`config.mk`:
```
export PLATFORM = ihp-sg13g2
export DESIGN_NAME = sine_table_loader
export DESIGN_NICKNAME = d
export VERILOG_FILES = /design/src/rtl/sine_table_loader.sv
export SDC_FILE = /design/constraint.sdc
export NUM_CORES = 1
export LEC_CHECK = 0
export BUFFER_PORTS_ARGS = -buffer_cell sg13g2_buf_2
export CAP_MARGIN = 25
export CORE_MARGIN = 18
export CORE_UTILIZATION = 40
export CTS_CLUSTER_SIZE = 5
export DETAILED_ROUTE_END_ITERATION = 16
export GPL_TIMING_DRIVEN = 0
export PLACE_DENSITY = 0.61
export SYNTH_ARGS = -nofsm -noshare
export SYNTH_HDL_FRONTEND = slang
export SYNTH_SLANG_ARGS = --single-unit
```
`constraint.sdc`:
```
create_clock -name i_Clock -period 4.8 [get_ports i_Clock]
set_input_delay 0.48 -clock i_Clock [delete_from_list [all_inputs] [get_ports i_Clock]]
set_output_delay 0.48 -clock i_Clock [all_outputs]
set_load 0.01 [all_outputs]
```
`src/rtl/sine_table_loader.sv`:
```
// Boot-time loader for the quarter-wave sine table RAM: it accepts host words over a
// valid/ready handshake, writes them out in index order, and flags when the table is complete.
module sine_table_loader #(
  parameter int ADDR_WIDTH = 14,
  parameter int DATA_WIDTH = 15
) (
  input  logic                  i_Clock,
  input  logic                  i_Reset_n,
  input  logic                  i_Start,
  input  logic                  i_WriteValid,
  input  logic [15:0]           i_WriteData,
  output logic                  o_WriteReady,
  output logic                  o_RamWriteEnable,
  output logic [ADDR_WIDTH-1:0] o_RamWriteAddress,
  output logic [DATA_WIDTH-1:0] o_RamWriteData,
  output logic                  o_Busy,
  output logic                  o_TableReady,
  output logic                  o_Error,
  output logic [15:0]           o_Checksum
);

  typedef enum logic [1:0] {IDLE, LOAD, DONE, ERROR} state_t;

  localparam logic [15:0]           SAMPLE_MASK = 16'((32'd1 << DATA_WIDTH) - 32'd1);
  localparam logic [ADDR_WIDTH-1:0] INDEX_ONE   = 1;
  localparam logic [ADDR_WIDTH-1:0] INDEX_LAST  = '1;

  state_t                state, state_next;
  logic [ADDR_WIDTH-1:0] index, index_next;
  logic [ADDR_WIDTH-1:0] wr_addr, wr_addr_next;
  logic [DATA_WIDTH-1:0] wr_data, wr_data_next;
  logic                  wr_en, wr_en_next;
  logic [15:0]           checksum, checksum_next;
  logic                  accept;
  logic                  word_ok;
  logic [15:0]           sample;

  assign accept  = i_WriteValid && (state == LOAD);
  assign word_ok = (i_WriteData & ~SAMPLE_MASK) == 16'd0;
  assign sample  = i_WriteData & SAMPLE_MASK;

  always_comb begin
    state_next    = state;
    index_next    = index;
    wr_addr_next  = wr_addr;
    wr_data_next  = wr_data;
    wr_en_next    = 1'b0;
    checksum_next = checksum;
    // A start always wins, so a word accepted on the same edge is dropped.
    if (i_Start) begin
      state_next    = LOAD;
      index_next    = '0;
      checksum_next = '0;
    end else if (accept) begin
      if (word_ok) begin
        wr_en_next    = 1'b1;
        wr_addr_next  = index;
        wr_data_next  = sample[DATA_WIDTH-1:0];
        checksum_next = checksum + sample;
        index_next    = index + INDEX_ONE;
        if (index == INDEX_LAST) begin
          state_next = DONE;
        end
      end else begin
        state_next = ERROR;
      end
    end
  end

  always_ff @(posedge i_Clock or negedge i_Reset_n) begin
    if (!i_Reset_n) begin
      state    <= IDLE;
      index    <= '0;
      wr_addr  <= '0;
      wr_data  <= '0;
      wr_en    <= 1'b0;
      checksum <= '0;
    end else begin
      state    <= state_next;
      index    <= index_next;
      wr_addr  <= wr_addr_next;
      wr_data  <= wr_data_next;
      wr_en    <= wr_en_next;
      checksum <= checksum_next;
    end
  end

  assign o_WriteReady      = (state == LOAD);
  assign o_Busy            = (state == LOAD);
  assign o_TableReady      = (state == DONE);
  assign o_Error           = (state == ERROR);
  assign o_RamWriteEnable  = wr_en;
  assign o_RamWriteAddress = wr_addr;
  assign o_RamWriteData    = wr_data;
  assign o_Checksum        = checksum;

endmodule

```
Word-level counts from Yosys, hierarchy flattened

Index checks and enable logic that the tools add are counted.

$add $sub $neg: 2
Equality and inequality tests: 5
Muxes and demuxes: 13
Bitwise gates (word level): 1
Reduce and logical (&&, ||, !) cells: 7

Operators with widths:

| cell                                          | number |
|---|---|
| 2-to-1 mux 16 bit                             | 3 |
| 2-to-1 mux 14 bit                             | 3 |
| adder 16 x 15 -> 16 bit                       | 1 |
| zero test 16 bit                              | 1 |
| adder 14 x 1 -> 14 bit, second input constant | 1 |
| == test 14 bit, second input constant         | 1 |
| 2-to-1 mux 2 bit                              | 4 |
| == test 2 bit, second input constant          | 2 |
| AND reduction 2 bit                           | 2 |
| nonzero test 2 bit                            | 2 |
| 2-to-1 mux 1 bit                              | 3 |
| != test 3 x 2 -> 1 bit, second input constant | 1 |
| AND reduction 3 bit                           | 1 |
| == test 2 x 1 -> 1 bit, second input constant | 1 |
| logical AND 1 bit                             | 1 |
| inverter 1 bit                                | 1 |

Register bits: 62
Output and inout port bits: 50
Logic and storage cells: 34

Longest topological paths before layout

Gate-level depths: netlist of the first run.

Depth after elaboration: 5
Mapped depth: 10

Worst setup path after synthesis of the first run

OpenSTA, ideal clock, no wires.

Path type: input port to flip-flop
Start point: input port i_WriteData[5]
End point: register checksum[14], in the netlist o_Checksum[14]
Library setup time: 122 ps
Arrival: 1786 ps
Required time: 4678 ps
Path slack: 2893 ps
Cell stages on the path: 10
Cell sequence: nor2_2 o21ai_1 a21oi_1 a22oi_1 o21ai_1 nor4_1 or3_1 a221oi_1 mux2_1 mux2_1

Longest elaborated chain between the ends: 4

RTL lines:

| what                    | line | RTL |
|---|---|---|
| start, declared         | 11   | `input logic [15:0] i_WriteData,` |
| adder 16 x 15 -> 16 bit | 59   | `checksum_next = checksum + sample;` |
| 2-to-1 mux 16 bit       | 55   | `if (word_ok) begin` |
| 2-to-1 mux 16 bit       | 54   | `end else if (accept) begin` |
| 2-to-1 mux 16 bit       | 50   | `if (i_Start) begin` |
| end signal, assigned    | 84   | `checksum <= checksum_next;` |
| end, declared           | 33   | `logic [15:0] checksum, checksum_next;` |

Every way passes these cells. The select of a mux whose other input is x is not followed.
A chain may end at the register's enable or synchronous reset.

Worst setup path in the final report of the first run

Start point: register checksum[1], in the netlist o_Checksum[1]
End point: register checksum[14], in the netlist o_Checksum[14]

Longest elaborated chain between the ends: 4

RTL lines:

| what                    | line |
|---|---|
| adder 16 x 15 -> 16 bit | 59 |
| 2-to-1 mux 16 bit       | 55 |
| 2-to-1 mux 16 bit       | 54 |
| 2-to-1 mux 16 bit       | 50 |

Every way passes these cells. The select of a mux whose other input is x is not followed.

==> results.json, run 1 <==
{
  "skew_ps": 11.06,
  "crit_path_start_kind": "flop",
  "h-tree-depth": 4,
  "synth_nets": 340,
  "die_y_um": 156.4,
  "via_per_inst": 5.974,
  "ir_drop_mv": 2.175,
  "synth_area_leaders": "dfrbpq_1, mux2_1, nor2_1",
  "stdcell_area_mm2": 0.006967,
  "nWellTaps": 0,
  "violations": "max-fanout violations",
  "crit_type": "reg2reg",
  "numCtsBuffers": 17,
  "outcome": "complete, but fails checks",
  "min_to": "index[10]",
  "rrSetupSlack_ps": 2850,
  "post-cts-setup-buffers": 0,
  "dp_hpwl_um": 8690,
  "cap_violations": 0,
  "fin_nets": 448,
  "firstDrtPassIters": 4,
  "die_width_um": 156.4,
  "grt_max_degree": 17,
  "n_fill_cell": 825,
  "worst_slew_pin_slew_ps": 283.7,
  "synth.avg_cell_area_um2": 18.11,
  "rr_worst_depth": 10,
  "critPathArrivalTime_ps": 2170,
  "coreArea_mm2": 0.01406,
  "yosysMostFrequentCell": "dfrbpq_1",
  "grt_pass1_vias": 2798,
  "finalWeightedCongestion": 0.5509,
  "globalRouteTotalUtil": 0.06906,
  "slew_viol_final": 0,
  "timing.rr.start": "o_Checksum[1]",
  "synth_area_mm2": 0.005795,
  "period_minus_slack_ps": 1954,
  "relSlewSlack": 0.8868,
  "clock_latency_ps": 330,
  "dpl_cell_area_mm2": 0.006565,
  "synth_top_area_share": 0.5241,
  "wl_per_cell_um": 26.82,
  "root_buffer": "buf_4",
  "worst_slack_ps": 2846,
  "rsz0062_at_grt": "no",
  "syn_inst": 320,
  "ant_nets": 0,
  "yosys-top-cells-count": "dfrbpq_1, nor2_1, mux2_1",
  "synth-seq-area-share": 0.5241,
  "drt_iter0_drc": 87,
  "syn_to_final_growth_pct": 20.23,
  "cts_hold_buffers": 0,
  "grt.overflow.total": 0,
  "reg2reg_to": "o_Checksum[14]",
  "yosysTopAreaCell": "dfrbpq_1",
  "post-route-drc-count": 0,
  "synth_cell_type_count": 30,
  "io_buffer_count": 68,
  "hold-worst-slack_ps": 299.4,
  "min_path_type": "reg2reg",
  "cts_resized": 0,
  "top_level_ports": 70,
  "ys_seq_elements": 62,
  "power-per-cell-area_mw_per_mm2": 186.9,
  "post-route-util": 0.4955,
  "cts.sinks": 62,
  "multiInputGateArea_mm2": 0.002618,
  "wl_um": 11480,
  "drive_gt1_frac": 0.2150,
  "antenna_cells": 0,
  "grt_pass1_wl_um": 18630,
  "clock_path_buffers": 2,
  "fmax_ghz": 0.5117,
  "path_clk_slew_ps": 30,
  "cts_tree": "built",
  "rows": 31,
  "fin_setup_tns_ps": 0,
  "p_leak_nw": 478.1,
  "fanout_violations": 1,
  "cp_max_fo": 4,
  "worstPathRequired_ps": 5020,
  "hold_viol_final": 0,
  "pre_cts_slack_ps": 2559,
  "antenna_found_initial": 0,
  "num_vias": 2557,
  "setup_viol": 0,
  "register_area_mm2": 0.003037,
  "cp-end-kind": "flop",
  "start_util": 0.4121,
  "fin_crit_sh": 0.4071,
  "die_area_mm2": 0.02445,
  "synth-main-ff-cell": "dfrbpq_1",
  "hold_depth": 2,
  "yosysWarnings": 1,
  "worstHoldStart": "index[10]"
}
area by class of cell:
cell class	instances	share of cell area
sequential	62	0.4359
timing repair buffer	89	0.1104
buffer	12	0.01302
clock buffer	17	0.05625
multi-input combinational	237	0.3758
inverter	9	0.007031
clock inverter	2	0.001562
cells in the final DEF, fill, tap and decap left out:
cell      synthesis  final
nor4_2            2      2
xor2_1           17     17
mux2_2            1      1
and2_1            5      5
nor2_2            1      1
a21o_1            4      4
nand2b_1          3      3
and3_1            1      1
or3_1             5      5
or2_1             2      2
a221oi_1          3      3
buf_4             0      1
nor4_1            2      2
buf_8             0     16
nand3b_1          1      1
nand2_2           1      1
mux2_1           31     31
or4_1             2      2
nor2b_1           6      6
o21ai_1          18     18
nand2_1          18     18
a21oi_1          11     11
inv_1             9     11
xnor2_1          17     17
nor3_1           12     12
nand4_1           8      8
a22oi_1           3      3
dfrbpq_1         62     62
nor2_1           53     53
nand3_1          10     10
buf_2             2     70
buf_1            10     31
where the power goes:
group	internal, mW	switching [mW]
combinational	0.0667	0.0682
sequential	0.749	0.0182
clock	0.252	0.148
total	1.07	0.235
per-stage QoR:
step                      total power, mW  instances
after global placement             0.9033        388
final                               1.302        428
after detailed placement           0.9108        409
after global routing                1.358        428
after CTS                           1.317        428
after floorplan                    0.8434        320
flip-flops by register name (all words and copies together) (netlist names):
register and flops:
index 14, o_Checksum 16, o_RamWriteAddress 14, o_RamWriteData 15
o_RamWriteEnable 1, state 2
cells by family (layout without fill, tap and decap cells):
kind of cell,after synthesis,after routing,share of synthesized area
DFF,62,62,0.5241
muxes,32,32,0.1005
buffers and inverters,21,129,0.02411
xor gates and xnor gates,34,34,0.08516
AOI/OAI and AO/OA,39,39,0.06730
and+or+nand+nor,132,132,0.1988
how the worst max path moves through the flow:
stage                              start             end  slack, ps
final                      o_Checksum[1]  o_Checksum[14]       2850
after global routing       o_Checksum[4]  o_Checksum[14]       2680
after CTS                  o_Checksum[1]  o_Checksum[14]       2870
after global placement    i_WriteData[1]  o_Checksum[14]       2610
after detailed placement  i_WriteData[1]  o_Checksum[14]       2560
after floorplan           i_WriteData[5]  o_Checksum[14]       2890
metal layers:
layer	track usage	routed length [um]	vias to the layer above
Metal4	0	135	0
Metal5	0	0	-
Metal3	0.1185	5547	19
Metal1	-	-	1361
Metal2	0.1623	5796	1177
critical path, cell delays in order (launching register included):
cell and delay [ps]:
dfrbpq_1 220, a22oi_1 130, nor4_2 250, o21ai_1 110
a22oi_1 170, o21ai_1 150, nor4_1 230, or3_1 170
a221oi_1 100, mux2_1 170, mux2_1 150
Note: power is estimated with default switching activity, not from simulation.
==> inputs of run 2 (changes only) <==
Clock period 4.8 ns to 2.1 ns, I/O delays scaled along.
==> run 2 against run 1 <==
The run still ends with max-fanout violations unresolved; largest power group unchanged; design area grew 0.10%; die area is the same; critical path depth is the same; clock power grew 130%.
==> results.json, run 2 (synthesis results as in run 1) <==
{
  "critPathArrivalTime_ps": 2180,
  "die_y_um": 156.4,
  "path_delay_family": "compound AO/OA/AOI/OAI gates",
  "path_clk_slew_ps": 30,
  "timing.rr.start": "o_Checksum[1]",
  "fanout_violations": 1,
  "violations": "max-fanout violations",
  "switching_share": 0.1804,
  "max_stage_delay_ps": 260,
  "io_buffer_count": 68,
  "relSlewSlack": 0.8891,
  "numCtsBuffers": 17,
  "outcome": "complete, but fails checks",
  "crit_buf_inv": 0,
  "rsz0062_at_grt": "no",
  "root_buffer": "buf_4",
  "crit_cells": 10,
  "cp_slowest_cell": "nor4_2",
  "num_vias": 2556,
  "wl_um": 11490,
  "power-per-cell-area_mw_per_mm2": 426.8,
  "coreArea_mm2": 0.01406,
  "crit_chain": "a22oi_1 -> nor4_2 -> o21ai_1 -> a22oi_1 -> o21ai_1 -> nor4_1 -> or3_1 -> a221oi_1 -> mux2_1 -> mux2_1",
  "cap_violations": 0,
  "setup_viol": 0,
  "final_cell_mix": "buf_2, dfrbpq_1, nor2_1",
  "fmax_ghz": 0.5114,
  "cp_max_fo": 4,
  "die_area_mm2": 0.02445,
  "worstPathRequired_ps": 2320,
  "post-route-drc-count": 0,
  "reg2reg_to": "o_Checksum[14]",
  "grt_pass1_vias": 2798,
  "grt_max_degree": 17,
  "fin_crit_sh": 0.9311,
  "hold_viol_final": 0,
  "cts_hold_buffers": 0,
  "crit_type": "reg2reg",
  "syn_to_final_growth_pct": 20.35,
  "worstHoldStart": "i_WriteData[0]",
  "grt_pass1_wl_um": 18630,
  "post-cts-setup-buffers": 0,
  "pwr-share-comb": 0.104,
  "rows": 31,
  "clock_path_buffers": 2,
  "ant_nets": 0,
  "cts_tree": "built",
  "power.switching_uw": 537.0,
  "wl_per_cell_um": 26.78,
  "ir_drop_mv": 4.970,
  "dp_hpwl_um": 8690,
  "drive_gt1_frac": 0.2145,
  "min_path_type": "in2reg",
  "via_per_inst": 5.958,
  "period_minus_slack_ps": 1955,
  "antenna_cells": 0,
  "grt.overflow.total": 0,
  "nWellTaps": 0,
  "top_level_ports": 70,
  "rr_worst_depth": 10,
  "die_width_um": 156.4,
  "p_seq_frac": 0.589,
  "largest_register_ffs": 16,
  "skew_ps": 11.05,
  "final_common_cell": "buf_2",
  "fin_setup_tns_ps": 0,
  "worst_slew_pin_slew_ps": 278.2,
  "cts_resized": 0,
  "power.share.clock": 0.307,
  "slew_viol_final": 0,
  "crit_path_end": "o_Checksum[14]",
  "drt_iter0_drc": 89,
  "firstDrtPassIters": 4,
  "clock_latency_ps": 330,
  "fin_nets": 449,
  "antenna_found_initial": 0,
  "globalRouteTotalUtil": 0.06906,
  "crit_path_start_kind": "flop",
  "finalWeightedCongestion": 0.5509,
  "start_util": 0.4121,
  "intPower_mw": 2.440,
  "h-tree-depth": 4,
  "p_leak_nw": 477.8,
  "cp-end-kind": "flop",
  "crit_start": "o_Checksum[1]",
  "post-route-util": 0.4960,
  "cts.sinks": 62,
  "n_fill_cell": 824,
  "rrSetupSlack_ps": 140
}
run 2: changes by cell type in the layout (fill, tap and decap cells not counted):
cell and change:
buf_1 +1
run 2: worst min path at each step:
stage / depth (start not counted) / slack [ps] / end
finish: 2 / 100 / o_RamWriteData[0]
global route: 2 / 60 / o_RamWriteData[14]
CTS: 2 / 80 / o_RamWriteData[0]
detailed placement: 2 / 290 / index[10]
global placement: 2 / 300 / index[10]
floorplan: 2 / 270 / index[10]
run 2: area by class of cell:
cell class	instances	area [um2]	share of cell area
buffer	12	90.72	0.01301
clock buffer	17	391.9	0.05619
clock inverter	2	10.89	0.001561
inverter	9	48.99	0.007024
multi-input combinational	237	2618	0.3754
sequential	62	3037	0.4355
timing repair buffer	90	776.6	0.1113
run 2: per-layer routing:
metal / routed length [um] / GRT usage / vias up
Metal4: 141 / 0 / 0
Metal1: - / - / 1363
Metal2: 5804 / 0.1623 / 1173
Metal5: 0 / 0 / -
Metal3: 5542 / 0.1185 / 20
run 2: through the flow:
stage	cells	area [um2]	hold WS (ps)	total power, mW	worst slack (ps)
6_report	429	6975	103.4	2.977	144.8
5_1_grt	429	6975	64.39	3.104	6.035
4_1_cts	428	6967	81.67	3.010	171.1
3_5_place_dp	409	6565	294.1	2.082	129.0
3_3_place_gp	388	6412	297.8	2.065	182.2
2_1_floorplan	320	5795	274.6	1.928	407.3
run 2: power by group through the flow:
stage / clock network [mW] / logic, mW / registers, mW
global route: 0.996 / 0.345 / 1.76
finish: 0.915 / 0.309 / 1.75
detailed placement: 0 / 0.314 / 1.77
CTS: 0.941 / 0.314 / 1.75
floorplan: 0 / 0.148 / 1.78
global placement: 0 / 0.298 / 1.77
==> inputs of run 3 (changes only) <==
Settings changed: CORE_UTILIZATION 40 to 45, PLACE_DENSITY 0.61 to 0.67.
==> run 3 against run 2 <==
The run still ends with max-fanout violations unresolved; utilization up 7.0 points; register-to-register slack gained 70 ps; first-iteration DRC count is 100% higher; die area is 8.6% lower; via count is 0.94% lower; cell count grew 0.70%; worst hold slack got worse by 2.1 ps; critical path depth is the same; count of clock-buffer cells in the layout stayed put.
==> results.json, run 3 (synthesis results as in run 1) <==
{
  "reg2reg_to": "o_Checksum[14]",
  "nWellTaps": 0,
  "path_delay_family": "compound AO/OA/AOI/OAI gates",
  "clock_path_buffers": 2,
  "fanout_violations": 1,
  "fin_nets": 452,
  "io_buffer_count": 68,
  "wl_metal4_um": 129,
  "max_stage_delay_ps": 220,
  "cp-end-kind": "flop",
  "critPathArrivalTime_ps": 2090,
  "worst_slack_ps": 217.9,
  "p_leak_nw": 370.2,
  "finalWeightedCongestion": 0.4939,
  "pre_cts_slack_ps": 134.8,
  "start_util": 0.4687,
  "relSlewSlack": 0.8890,
  "crit_cells": 10,
  "cp_max_fo": 4,
  "slew_viol_final": 0,
  "wirelength_metal2_um": 6572,
  "crit_chain": "a22oi_1 -> nor4_2 -> o21ai_1 -> a22oi_1 -> o21ai_1 -> nor4_1 -> or3_1 -> a221oi_1 -> mux2_1 -> mux2_1",
  "hold_viol_final": 0,
  "drive_gt1_frac": 0.2130,
  "power.switching_uw": 532.4,
  "globalRouteTotalUtil": 0.07303,
  "dp_hpwl_um": 8602,
  "cts_tree": "built",
  "post-route-drc-count": 0,
  "rr_worst_depth": 10,
  "rows": 29,
  "path_clk_slew_ps": 30,
  "wl_um": 11220,
  "via_per_inst": 5.861,
  "dpl_cell_area_mm2": 0.006572,
  "timing.rr.start": "o_Checksum[1]",
  "fin_setup_tns_ps": 0,
  "skew_ps": 4.147,
  "cts.sinks": 62,
  "p_total_mw": 2.973,
  "drt_iter0_drc": 179,
  "post-cts-setup-buffers": 0,
  "crit_type": "reg2reg",
  "setup_viol": 0,
  "top_level_ports": 70,
  "grt_max_degree": 17,
  "fmax_ghz": 0.5313,
  "worstHoldStart": "i_WriteData[11]",
  "ant_nets": 0,
  "firstDrtPassIters": 4,
  "ir_drop_mv": 3.985,
  "outcome": "complete, but fails checks",
  "switching_share": 0.1791,
  "p_seq_frac": 0.590,
  "cts_hold_buffers": 0,
  "crit_start": "o_Checksum[1]",
  "intPower_mw": 2.440,
  "crit_path_start_kind": "flop",
  "cp_slowest_cell": "nor4_2",
  "die_y_um": 149.5,
  "syn_to_final_growth_pct": 20.73,
  "final_common_cell": "buf_2",
  "rsz0062_at_grt": "no",
  "root_buffer": "buf_4",
  "clock_latency_ps": 330,
  "cap_violations": 0,
  "h-tree-depth": 4,
  "final_cell_mix": "buf_2, dfrbpq_1, nor2_1",
  "top_layer": "Metal4",
  "post-route-util": 0.5658,
  "grt_pass1_vias": 2746,
  "wl_metal3_um": 4518,
  "rrSetupSlack_ps": 220,
  "die_area_mm2": 0.02234,
  "worst_slew_pin_slew_ps": 278.4,
  "min_path_type": "in2reg",
  "stdcell_area_mm2": 0.006996,
  "violations": "max-fanout violations",
  "antenna_found_initial": 0,
  "antenna_cells": 0,
  "worstPathRequired_ps": 2310,
  "cts_resized": 0,
  "grt_pass1_wl_um": 17950,
  "wl_per_cell_um": 25.97,
  "pwr-share-comb": 0.105,
  "fin_crit_sh": 0.8962,
  "coreArea_mm2": 0.01237,
  "grt.overflow.total": 0,
  "largest_register_ffs": 16,
  "power-per-cell-area_mw_per_mm2": 425.0,
  "numCtsBuffers": 17,
  "power.share.clock": 0.305,
  "num_vias": 2532,
  "die_width_um": 149.5,
  "crit_buf_inv": 0,
  "period_minus_slack_ps": 1882,
  "crit_path_end": "o_Checksum[14]"
}
[run 3: cell types whose count changed in the layout (fill, tap and decap cells not counted)]
cell,previous run,this run
buf_1,32,35
[run 3: layout make-up]
type / instances / area (um2)
Fill cell: 690 / 5369
Sequential cell: 62 / 3037
Multi-Input combinational cell: 237 / 2618
Timing Repair Buffer: 93 / 798.3
Clock buffer: 17 / 391.9
Buffer: 12 / 90.72
Inverter: 9 / 48.99
Clock inverter: 2 / 10.89
[run 3: how the worst min path moves through the flow]
| stage | end | slack (ps) | depth (start not counted) |
|---|---|---|---|
| final | o_RamWriteData[11] | 100 | 2 |
| after global routing | o_RamWriteData[3] | 80 | 2 |
| after CTS | o_RamWriteData[3] | 90 | 2 |
| after detailed placement | index[10] | 300 | 2 |
| after global placement | index[10] | 290 | 2 |
| after floorplan | index[10] | 270 | 2 |
[run 3: layer usage]
layer / global-route usage / vias to the layer above
Metal5: 0 / -
Metal4: 0 / 0
Metal3: 0.1052 / 35
Metal2: 0.1977 / 1128
Metal1: - / 1369
[run 3: per-stage QoR]
stage,hold WS (ps),std cells
2_1_floorplan,274.6,320
3_3_place_gp,294.9,388
3_5_place_dp,301.3,410
4_1_cts,93.41,429
5_1_grt,75.55,432
6_report,101.3,432
[run 3: power groups by stage]
stage	clock, mW	combinational (mW)	sequential [mW]
final	0.906	0.312	1.75
after floorplan	0	0.148	1.78
after global routing	0.985	0.345	1.76
after CTS	0.920	0.317	1.76
after global placement	0	0.297	1.77
after detailed placement	0	0.316	1.77
